$ cat src/rtl/lot_turn_if.sv
// Board-side and lottery-core-side signals of the turn controller.
interface lot_turn_if;
  logic       start;
  logic       btn;
  logic [3:0] num;
  logic [3:0] num_out;
  logic       insere;
  logic       fim;
  logic       fim_jogo;
  logic       player;
  logic [2:0] bet_cnt;
  logic       busy;
  logic       rej;
  logic       timeout_err;

  modport slave (
    input  start, btn, num,
    output num_out, insere, fim, fim_jogo, player, bet_cnt, busy, rej, timeout_err
  );

  modport master (
    output start, btn, num,
    input  num_out, insere, fim, fim_jogo, player, bet_cnt, busy, rej, timeout_err
  );
endinterface

$ cat src/rtl/lot_turn_ctrl.sv
// Two-player lottery round sequencer: button edge capture, bet counting,
// per-turn timeout and the insere/fim/fim_jogo strobes for the core.
module lot_turn_ctrl #(
  parameter int NUM_BETS = 4,
  parameter int TIMEOUT  = 255
) (
  input  logic       clk,
  input  logic       reset,
  lot_turn_if.slave  lt
);
  typedef enum logic [1:0] {IDLE, TURN, ENDP, DONE} state_e;

  localparam logic [2:0] BETS = 3'(NUM_BETS);
  localparam logic [7:0] TMAX = 8'(TIMEOUT - 1);

  state_e     state_q, state_d;
  logic       btn_q;
  logic [7:0] timer_q, timer_d;
  logic [3:0] num_out_q, num_out_d;
  logic [2:0] bet_cnt_q, bet_cnt_d;
  logic       insere_q, insere_d, fim_q, fim_d, fim_jogo_q, fim_jogo_d;
  logic       player_q, player_d, busy_q, busy_d, rej_q, rej_d;
  logic       tmo_q, tmo_d;

  logic btn_rise, full_w, acc_w, bad_w, expire_w;

  // A full turn spends one more TURN cycle before ENDP, so fim trails the
  // last insere by one cycle; edges in that cycle are dropped.
  assign btn_rise = lt.btn & ~btn_q;
  assign full_w   = (bet_cnt_q == BETS);
  assign acc_w    = (state_q == TURN) && !full_w && btn_rise && (lt.num <= 4'd9);
  assign bad_w    = (state_q == TURN) && !full_w && btn_rise && (lt.num > 4'd9);
  assign expire_w = (state_q == TURN) && !full_w && !acc_w && (timer_q == TMAX);

  always_ff @(posedge clk) begin
    if (reset) begin
      state_q    <= IDLE;
      btn_q      <= 1'b0;
      timer_q    <= 8'd0;
      num_out_q  <= 4'd0;
      bet_cnt_q  <= 3'd0;
      insere_q   <= 1'b0;
      fim_q      <= 1'b0;
      fim_jogo_q <= 1'b0;
      player_q   <= 1'b0;
      busy_q     <= 1'b0;
      rej_q      <= 1'b0;
      tmo_q      <= 1'b0;
    end else begin
      state_q    <= state_d;
      btn_q      <= lt.btn;
      timer_q    <= timer_d;
      num_out_q  <= num_out_d;
      bet_cnt_q  <= bet_cnt_d;
      insere_q   <= insere_d;
      fim_q      <= fim_d;
      fim_jogo_q <= fim_jogo_d;
      player_q   <= player_d;
      busy_q     <= busy_d;
      rej_q      <= rej_d;
      tmo_q      <= tmo_d;
    end
  end

  always_comb begin
    state_d = state_q;
    case (state_q)
      IDLE: if (lt.start) state_d = TURN;
      TURN: if (full_w || expire_w) state_d = ENDP;
      ENDP: state_d = player_q ? DONE : TURN;
      DONE: state_d = IDLE;
      default: state_d = IDLE;
    endcase
  end

  // Outputs are registered alongside the state, so strobes tied to a state
  // are decoded from the next state.
  always_comb begin
    timer_d    = timer_q;
    num_out_d  = num_out_q;
    bet_cnt_d  = bet_cnt_q;
    player_d   = player_q;
    tmo_d      = tmo_q;
    insere_d   = acc_w;
    rej_d      = bad_w;
    fim_d      = (state_d == ENDP);
    fim_jogo_d = (state_d == DONE);
    busy_d     = (state_d != IDLE);
    case (state_q)
      IDLE: if (lt.start) begin
        player_d  = 1'b0;
        bet_cnt_d = 3'd0;
        timer_d   = 8'd0;
        tmo_d     = 1'b0;
      end
      TURN: begin
        if (acc_w) begin
          num_out_d = lt.num;
          bet_cnt_d = bet_cnt_q + 3'd1;
          timer_d   = 8'd0;
        end else if (expire_w) begin
          tmo_d = 1'b1;
        end else if (!full_w) begin
          timer_d = timer_q + 8'd1;
        end
      end
      ENDP: if (!player_q) begin
        player_d  = 1'b1;
        bet_cnt_d = 3'd0;
        timer_d   = 8'd0;
      end
      default: ;
    endcase
  end

  assign lt.num_out     = num_out_q;
  assign lt.insere      = insere_q;
  assign lt.fim         = fim_q;
  assign lt.fim_jogo    = fim_jogo_q;
  assign lt.player      = player_q;
  assign lt.bet_cnt     = bet_cnt_q;
  assign lt.busy        = busy_q;
  assign lt.rej         = rej_q;
  assign lt.timeout_err = tmo_q;
endmodule

$ cat src/flat_wrapper.sv
// flat-port wrapper written by rule: the top's interface ports become plain ports
module lot_turn_ctrl_flat 
#(
  parameter int NUM_BETS = 4,
  parameter int TIMEOUT  = 255
)
  (clk, reset, lt_start, lt_btn, lt_num, lt_num_out, lt_insere, lt_fim, lt_fim_jogo, lt_player, lt_bet_cnt, lt_busy, lt_rej, lt_timeout_err);
  lot_turn_if lt_i ();
  input  logic clk;
  input  logic reset;
  input wire logic [$bits(lt_i.start)-1:0] lt_start;
  input wire logic [$bits(lt_i.btn)-1:0] lt_btn;
  input wire logic [$bits(lt_i.num)-1:0] lt_num;
  output wire logic [$bits(lt_i.num_out)-1:0] lt_num_out;
  output wire logic [$bits(lt_i.insere)-1:0] lt_insere;
  output wire logic [$bits(lt_i.fim)-1:0] lt_fim;
  output wire logic [$bits(lt_i.fim_jogo)-1:0] lt_fim_jogo;
  output wire logic [$bits(lt_i.player)-1:0] lt_player;
  output wire logic [$bits(lt_i.bet_cnt)-1:0] lt_bet_cnt;
  output wire logic [$bits(lt_i.busy)-1:0] lt_busy;
  output wire logic [$bits(lt_i.rej)-1:0] lt_rej;
  output wire logic [$bits(lt_i.timeout_err)-1:0] lt_timeout_err;
  assign lt_i.start = lt_start;
  assign lt_i.btn = lt_btn;
  assign lt_i.num = lt_num;
  assign lt_num_out = lt_i.num_out;
  assign lt_insere = lt_i.insere;
  assign lt_fim = lt_i.fim;
  assign lt_fim_jogo = lt_i.fim_jogo;
  assign lt_player = lt_i.player;
  assign lt_bet_cnt = lt_i.bet_cnt;
  assign lt_busy = lt_i.busy;
  assign lt_rej = lt_i.rej;
  assign lt_timeout_err = lt_i.timeout_err;
  lot_turn_ctrl #(.NUM_BETS(NUM_BETS), .TIMEOUT(TIMEOUT)) u_core (.clk(clk), .reset(reset), .lt(lt_i));
endmodule
$ cat config.mk
export PLATFORM = asap7
export DESIGN_NAME = lot_turn_ctrl_flat
export DESIGN_NICKNAME = d
export VERILOG_FILES = /design/src/rtl/lot_turn_if.sv /design/src/rtl/lot_turn_ctrl.sv /design/src/flat_wrapper.sv
export SDC_FILE = /design/constraint.sdc
export NUM_CORES = 1
export LEC_CHECK = 0
export CORE_UTILIZATION = 23
export CORNER = TC
export DETAILED_ROUTE_END_ITERATION = 16
export DONT_BUFFER_PORTS = 1
export PLACE_DENSITY = 0.45
export REMOVE_ABC_BUFFERS = 1
export SLEW_MARGIN = 20
export SYNTH_ARGS = -nofsm -noshare
export SYNTH_HDL_FRONTEND = slang
export SYNTH_SLANG_ARGS = --single-unit
$ cat constraint.sdc
# times in ps, capacitances in fF
create_clock -name clk -period 684 [get_ports clk]
set_input_delay 205.2 -clock clk [delete_from_list [all_inputs] [get_ports clk]]
set_output_delay 205.2 -clock clk [all_outputs]
set_load 2 [all_outputs]
# [After elaboration in Yosys (flattened, before gate mapping)]
# Cells that the tools add are included.
# Widths: inputs -> output; s select.
[totals] regBits=25 inputBits=8 out_inout_bits=14 elab_cells=70
[op_classes] add_sub_neg=2 order_cmp=2 eq_ne=14 mux=19 bitwise=2 reduce_logical=19
[op_table] op="$mux 8" count=5
[op_table] op="$pmux 8 s3" count=1
[op_table] op="$mux 3" count=3
[op_table] op="$pmux 3 s3" count=1
[op_table] op="$add 8x1->8 const B" count=1
[op_table] op="$eq 2x2->1 const B" count=4
[op_table] op="$eq 8x8->1 const B" count=1
[op_table] op="$pmux 2 s4" count=1
[op_table] op="$reduce_and 4->1" count=2
[op_table] op="$logic_and 1x1->1" count=6
[op_table] op="$mux 2" count=3
[op_table] op="$ne 2x2->1 const B" count=3
[op_table] op="$reduce_bool 2->1" count=3
[op_table] op="$reduce_and 5->1" count=1
[op_table] op="$gt 4x4->1 const B" count=1
[op_table] op="$le 4x4->1 const B" count=1
[op_table] op="$ne 2x1->1 const B" count=2
[op_table] op="$pmux 1 s2" count=2
[op_table] op="$reduce_and 2->1" count=2
[op_table] op="$add 3x1->3 const B" count=1
[op_table] op="$eq 3x3->1 const B" count=1
[op_table] op="$mux 1" count=3
[op_table] op="$ne 3x2->1 const B" count=1
[op_table] op="$ne 3x3->1 const B" count=1
[op_table] op="7 further kinds" count=8

# [Depth between registers and ports, before layout]
# Gate-level depths: netlist of run 1.
[logic_depth] depth_word=12 ltp_mapped=7 depth_no_buf=5

# [Worst setup path before layout of run 1]
# No wires, ideal clock.
[synth_path] path_kind="input-to-reg" startpoint="input lt_num[3]" endpoint="register u_core.timer_q[7]" setup_time_ps=20.4 t_arrival_ps=345.6 setup_slack_ps=318.0 cell_stages=6 path_buffers=1 cell_sequence="OA21x2 -> NOR2x1 -> NOR3x1 -> BUFx6f -> AO211x2 -> AO32x2"
[synth_between] elab_chain_len=7
[synth_lines] element="from (decl)" line="flat_wrapper.sv:13" rtl="input wire logic [$bits(lt_i.num)-1:0] lt_num;"
[synth_lines] element="$le 4x4->1 *" line="lot_turn_ctrl.sv:31" rtl="assign acc_w = (state_q == TURN) && !full_w && btn_rise && (lt.num <= 4'd9);"
[synth_lines] element="$logic_and 1x1->1 *" line="lot_turn_ctrl.sv:31"
[synth_lines] element="$logic_not 1->1" line="lot_turn_ctrl.sv:33" rtl="assign expire_w = (state_q == TURN) && !full_w && !acc_w && (timer_q == TMAX);"
[synth_lines] element="$logic_and 1x1->1 (2 in series)" line="lot_turn_ctrl.sv:33"
[synth_lines] element="$ne 3x2->1 (no source line)"
[synth_lines] element="$reduce_and 5->1 (no source line)"
[synth_lines] element="to (signal assigned)" line="lot_turn_ctrl.sv:52" rtl="timer_q <= timer_d;"
[synth_lines] element="to (decl)" line="lot_turn_ctrl.sv:18" rtl="logic [7:0] timer_q, timer_d;"
# Every way passes the cells marked *; elsewhere a longest branch is shown, timed or not.
# A chain may end at the register's enable or synchronous reset.

# [Final worst setup path of run 1]
[layout_path] startpoint="register u_core.bet_cnt_q[0], in the netlist u_core.lt.bet_cnt[0]" endpoint="output lt_bet_cnt[0]"
[layout_lines] element="from (decl)" line="lot_turn_ctrl.sv:20" rtl="logic [2:0] bet_cnt_q, bet_cnt_d;"
[layout_lines] element="from (signal assigned)" line="lot_turn_ctrl.sv:54" rtl="bet_cnt_q <= bet_cnt_d;"
[layout_lines] element="to (decl)" line="flat_wrapper.sv:19" rtl="output wire logic [$bits(lt_i.bet_cnt)-1:0] lt_bet_cnt;"
# No word-level cell between the ends.

==> results of run 1 <==
-- power breakdown --
group / total [uW] / switching (uW) / internal (uW)
clock network: 24.6 / 13.9 / 10.7
registers: 45.3 / 1.24 / 44.1
logic: 10.4 / 5.60 / 4.76
-- Yosys cell counts, types with 4 or more instances --
master / instances / area, sq um
INVx1: 27 / 1.18
AND3x1: 6 / 0.525
OA211x2: 4 / 0.467
AO21x1: 6 / 0.525
AND2x2: 7 / 0.612
NOR2x1: 10 / 0.875
OR3x1: 10 / 0.875
OA21x2: 6 / 0.612
AO32x2: 4 / 0.525
AO211x2: 7 / 1.63
DFFHQNx1: 25 / 7.29
-- kinds of logic (layout without fill, tap and decap cells) --
kind of cell | Yosys count | after routing
compound gates | 39 | 39
buf+inv | 35 | 33
flops | 25 | 25
simple gates | 52 | 52
-- through the flow --
| step | instances | power, uW | util [%] |
|---|---|---|---|
| finish | 215 | 80.3 | 26.3 |
| global placement | 211 | 57.7 | 25.8 |
| global route | 215 | 82.6 | 26.3 |
| CTS | 215 | 81.0 | 26.3 |
| floorplan | 145 | 56.5 | - |
| detailed placement | 211 | 57.8 | 25.8 |
-- layer usage --
metal / wire length (um) / share of wire, % / global-route usage, %
M5: 30 / 7.9 / 2.38
M4: 30 / 7.9 / 1.26
M7: 0 / 0 / 0
M2: 136 / 36 / 7.19
M3: 185 / 48 / 7.74
M6: 0 / 0 / 0
-- state kept, by name (all words and copies together) (netlist names) --
register,count
u_core.btn_q,1
u_core.lt.bet_cnt,3
u_core.lt.busy,1
u_core.lt.fim,1
u_core.lt.fim_jogo,1
u_core.lt.insere,1
u_core.lt.num_out,4
u_core.lt.player,1
u_core.lt.rej,1
u_core.lt.timeout_err,1
u_core.state_q,2
u_core.timer_q,8
-- worst min-delay path by stage --
stage / start / to / slack, ps / cells after the start
after floorplan: u_core.lt.num_out[3] / u_core.lt.num_out[3] / 56 / 1
after global placement: u_core.lt.num_out[3] / u_core.lt.num_out[3] / 58 / 1
after detailed placement: u_core.lt.num_out[3] / u_core.lt.num_out[3] / 58 / 1
after CTS: u_core.lt.num_out[3] / u_core.lt.num_out[3] / 58 / 1
after global routing: u_core.lt.num_out[3] / u_core.lt.num_out[3] / 60 / 1
final: u_core.lt.num_out[3] / u_core.lt.num_out[3] / 58 / 1
-- area by class of cell --
| cell class | instances | area, sq um | share of cell area [%] |
|---|---|---|---|
| Sequential cell | 25 | 7.29 | 33.9 |
| Inverter | 29 | 1.30 | 6.03 |
| Clock buffer | 4 | 0.423 | 1.97 |
| Tap cell | 66 | 1.92 | 8.95 |
| Multi-Input combinational cell | 91 | 10.6 | 49.2 |
==> qor.csv, run 1 <==
stage,metric,value,unit
synth,ys async rst share,0,%
final_layout,area delta synth->final,9.10,%
synth,sequential-to-total area share from yosys stat,37.0,%
critical_path,Critical Path Source Type,flop,
synth,most common flop cell mapped by yosys,DFFHQNx1,
timing,worst setup margin,321,ps
routing,drt initial violations,34,
placed_design,Place WS,282,ps
routing,DRC,0,
routing,DRT Pass-1 Iters,3,
final_layout,share of post-route cells with drive strength above 1,27.5,%
routing,routed len/inst,1.78,um
cts,CTS tree,done,
floorplan,Die Area,127,sq um
critical_path,crit path max fanout,6,
critical_path,Worst R2R Setup Slack,373,ps
cts,CTS Buf Count,3,
critical_path,Setup CP Type,flop to primary output,
critical_path,crit-path leading delay family,flip-flops,
min_path,Hold Crit Class,flop to flop,
power,PwrDens,3740,nW/um^2
final_layout,"most common cell after layout, fill and taps aside",INVx1,
routing,Antenna Violating Nets Remaining,0,
timing,Fin. Hold Viols,0,
placed_design,gp weighted congestion,0.549,
global_routing,vias in the first global route,1270,
timing,RSZ-0062 raised after global routing,no,
timing,Worst Hold Slack,57.7,ps
floorplan,Starting Density,24.1,%
critical_path,Worst path slowest cell,DFFHQNx1,
critical_path,CP startpoint,u_core.lt.bet_cnt[0],
final_layout,fin nets,158,
critical_path,worst setup path end,lt_bet_cnt[0],
synth,largest family of logic cells by synthesized area,compound AO/OA/AOI/OAI gates,
critical_path,end of the worst register-to-register path,u_core.timer_q[4],
timing,Final Cycle Share,53.1,%
final_layout,filler instances,369,
global_routing,Overflow after GRT,0,
power,Max IR drop VDD,0.756,mV
synth,cell area after synthesis,19.7,sq um
synth,adder-cell share of the synthesized area,0,%
power,Static Leak,0.0165,uW
critical_path,CP bufs+invs,1,
cts,clock input transition at the sequential cells of the worst setup and hold paths,45,ps
critical_path,reg2reg start,u_core.timer_q[3],
synth,"FF+latch count, synth",25,
timing,worst slew pin tran,121,ps
routing,DR vias/cell,6.09,
cts,# clock sinks,25,
timing,Slew headroom,62.2,%
floorplan,Placeable Area,81.8,sq um
critical_path,CP arrival,158,ps
critical_path,Levels on crit path,1,
synth,simple-gate share of the synthesized area,25.4,%
flow_run,maxcap violations,0,
floorplan,Die Span X,11.3,um
synth,Post-Synthesis Cells,151,
timing,Final Skew,4.49,ps
floorplan,Die H,11.3,um
timing,FMAX,2.75,GHz
synth,synthesized area per cell,0.131,sq um
synth,Compound-Gate Fraction of Synth Area,28.2,%
final_layout,most frequent cells in the layout,"INVx1, DFFHQNx1, NOR2x1, OR3x1",
timing,setup TNS,0,ps
global_routing,overall routing resource usage,3.79,%
placed_design,Area after DPL,21.1,sq um
final_layout,diodes inserted,0,
cts,# Post-CTS Setup Buffers,0,
floorplan,row cnt,33,
cts,H-tree levels,1,
global_routing,global-route wire length before repair,604,um
floorplan,IO Pins,22,
global_routing,largest net degree at the start of global routing,20,
critical_path,cells along the critical path,INVx1,
cts,clock buffer depth,2,
timing,Period minus WS final,363,ps
cts,Clock Latency Late Sink,51,ps
critical_path,CP endpoint kind,primary output,
synth,Yosys warnings,1,
timing,fin. max-slew vios,0,
routing,total number of vias,1309,
cts,clock root cell,BUFx2,
placed_design,I/O Buffers,0,
critical_path,biggest cell delay along the critical path,76,ps
synth,post-synthesis xor/xnor area fraction,0,%
critical_path,Worst EP required,479,ps
critical_path,worst reg2reg path depth,5,
placed_design,DP HPWL,291,um
cts,hold_buf cts,0,
routing,Post-Route WL,382,um
cts,Post-CTS Resized,0,
status,status,"complete, no violations",
timing,# setup viols final,0,
final_layout,Finished Cell Area,21.5,sq um
synth,post-synth cell types,31,
No activity file was read; power rests on OpenSTA's default activity.
==> run 2: changes to the inputs <==
--- a/config.mk
+++ b/config.mk
@@ -9,7 +9,7 @@
 export CORNER = TC
 export DETAILED_ROUTE_END_ITERATION = 16
 export DONT_BUFFER_PORTS = 1
-export PLACE_DENSITY = 0.45
+export PLACE_DENSITY = 0.46
 export REMOVE_ABC_BUFFERS = 1
 export SLEW_MARGIN = 20
 export SYNTH_ARGS = -nofsm -noshare
==> constraint.sdc (replaced) <==
# times in ps, capacitances in fF
create_clock -name clk -period 330 [get_ports clk]
set_input_delay 99 -clock clk [delete_from_list [all_inputs] [get_ports clk]]
set_output_delay 99 -clock clk [all_outputs]
set_load 2 [all_outputs]
==> qor.csv, run 2 (synthesis gave the netlist of run 1 again) <==
stage,metric,value,unit,change
cts,clock buffer depth,2,,unchanged
final_layout,filler instances,384,,+4.1%
final_layout,most frequent cells in the layout,"INVx1, DFFHQNx1, NOR2x1, OR3x1",,
critical_path,reg2reg start,u_core.timer_q[3],,
timing,worst setup margin,23.3,ps,-297 ps
critical_path,CP endpoint kind,flop,,
timing,FMAX,3.26,GHz,
timing,Final Skew,5.07,ps,+0.574 ps
timing,worst slew pin tran,121,ps,+0.411 ps
min_path,Hold Crit Start,reset,,
cts,H-tree levels,1,,unchanged
timing,Period minus WS final,307,ps,
final_layout,max reg flops,8,,unchanged
global_routing,vias in the first global route,1218,,-4.1%
floorplan,Placeable Area,81.8,sq um,unchanged
cts,clock root cell,BUFx2,,
critical_path,CP arrival,346,ps,+187 ps
floorplan,Die Area,127,sq um,unchanged
final_layout,Layout Utilization,26.5,%,+0.16 points
critical_path,Worst path slowest cell,DFFHQNx1,,
final_layout,area delta synth->final,9.76,%,
cts,Clock Latency Late Sink,51,ps,about the same
timing,Fin. Hold Viols,0,,unchanged
final_layout,"most common cell after layout, fill and taps aside",INVx1,,
cts,Post-CTS Resized,0,,unchanged
placed_design,I/O Buffers,0,,unchanged
floorplan,Starting Density,24.1,%,unchanged
cts,# clock sinks,25,,unchanged
timing,RSZ-0062 raised after global routing,no,,
global_routing,Overflow after GRT,0,,unchanged
routing,drt initial violations,46,,+35%
power,Max IR drop VDD,1.29,mV,+71%
flow_run,maxcap violations,0,,unchanged
critical_path,worst reg2reg path depth,5,,unchanged
timing,fin. max-slew vios,0,,unchanged
critical_path,worst setup path end,u_core.timer_q[4],,
routing,Antenna Violating Nets Remaining,0,,unchanged
placed_design,Place WS,25.8,ps,-256 ps
global_routing,largest net degree at the start of global routing,20,,unchanged
critical_path,cells along the critical path,OR5x1 > OR4x1 > NOR3x1 > AO211x2 > AO32x2,,
placed_design,DP HPWL,275,um,-5.5%
critical_path,crit path max fanout,11,,+5
timing,# setup viols final,0,,unchanged
final_layout,share of post-route cells with drive strength above 1,28.9,%,+1.4 points
cts,CTS tree,done,,
timing,setup TNS,0,ps,unchanged
final_layout,Finished Cell Area,21.6,sq um,+0.61%
critical_path,biggest cell delay along the critical path,68,ps,-9 ps
cts,CTS Buf Count,3,,unchanged
routing,DR vias/cell,5.93,,-2.7%
min_path,Hold Crit Class,input port to flop,,
floorplan,row cnt,33,,unchanged
power,Static Leak,0.0168,uW,+1.6%
placed_design,placed insts,214,,+1.4%
placed_design,gp weighted congestion,0.513,,-6.5%
critical_path,end of the worst register-to-register path,u_core.timer_q[4],,
final_layout,most flop-heavy register,u_core.timer_q,,
floorplan,IO Pins,22,,unchanged
routing,routed len/inst,1.67,um,-5.8%
routing,DRT Pass-1 Iters,2,,-1
critical_path,CP startpoint,u_core.timer_q[3],,
placed_design,Area after DPL,21.3,sq um,+1.2%
routing,DRC,0,,unchanged
power,PwrDens,7220,nW/um^2,+93%
critical_path,Worst EP required,369,ps,-110 ps
critical_path,Setup CP Type,flop to flop,,
cts,hold_buf cts,0,,unchanged
final_layout,Sequential Area,7.29,sq um,unchanged
cts,# Post-CTS Setup Buffers,0,,unchanged
routing,total number of vias,1292,,-1.3%
final_layout,diodes inserted,0,,unchanged
timing,Slew headroom,62.1,%,-0.13 points
floorplan,Die H,11.3,um,unchanged
cts,clock input transition at the sequential cells of the worst setup and hold paths,44,ps,about the same
final_layout,fin nets,161,,+1.9%
timing,Final Cycle Share,93.0,%,
final_layout,Non-Filler Instances,218,,+1.4%
final_layout,area of the multi-input gates,10.6,sq um,unchanged
status,status,"complete, no violations",,
routing,Post-Route WL,365,um,-4.5%
critical_path,Worst R2R Setup Slack,23,ps,-349 ps
critical_path,Critical Path Source Type,flop,,
floorplan,Die Span X,11.3,um,unchanged
global_routing,overall routing resource usage,3.75,%,-0.046 points
global_routing,global-route wire length before repair,596,um,-1.3%
[run 2: cell types whose count changed in the layout (fill, tap and decap cells not counted)]
cell / previous run / this run
BUFx2: 3 / 4
BUFx3: 0 / 3
BUFx10: 1 / 0
[run 2: routing by layer]
layer / wire [um] / share of wire [%] / up-vias / global-route usage, %
M2: 158 / 43 / 695 / 8.55
M3: 161 / 44 / 52 / 6.95
M7: 0 / 0 / - / 0
M1: - / - / 527 / -
M6: 0 / 0 / 0 / 0
M4: 27 / 7.4 / 18 / 1.32
M5: 18 / 4.9 / 0 / 1.54
[run 2: area by class of cell]
| class | count | area share, % |
|---|---|---|
| clock buffers | 4 | 1.35 |
| inverters | 29 | 6.00 |
| multi-input cells | 91 | 48.9 |
| flip-flops and latches | 25 | 33.7 |
| well taps | 66 | 8.89 |
| repair buffers | 3 | 1.21 |
[run 2: how the worst min path moves through the flow]
stage,to,cells after the start
after CTS,u_core.state_q[1],1
final,u_core.lt.num_out[3],1
after global placement,u_core.lt.num_out[3],1
after global routing,u_core.state_q[1],1
after detailed placement,u_core.lt.num_out[3],1
after floorplan,u_core.lt.num_out[3],1
[run 2: through the flow]
step / total power (uW) / hold WS, ps
after global routing: 161 / 30.0
after CTS: 158 / 30.7
after detailed placement: 121 / 57.7
after floorplan: 117 / 55.8
final: 156 / 33.4
after global placement: 121 / 58.1
[run 2: report_power, final]
part / leakage, uW / switching (uW) / internal [uW]
Combinational: 0.0110 / 12.0 / 10.5
Sequential: 0.00552 / 2.31 / 91.4
Clock: 0.000273 / 27.6 / 12.4
[run 2: worst max-delay path: cells and delay by family, from the launching register on]
family	cells	cell delay, ps
simple gates	3	155
flops	1	68
compound gates	2	70
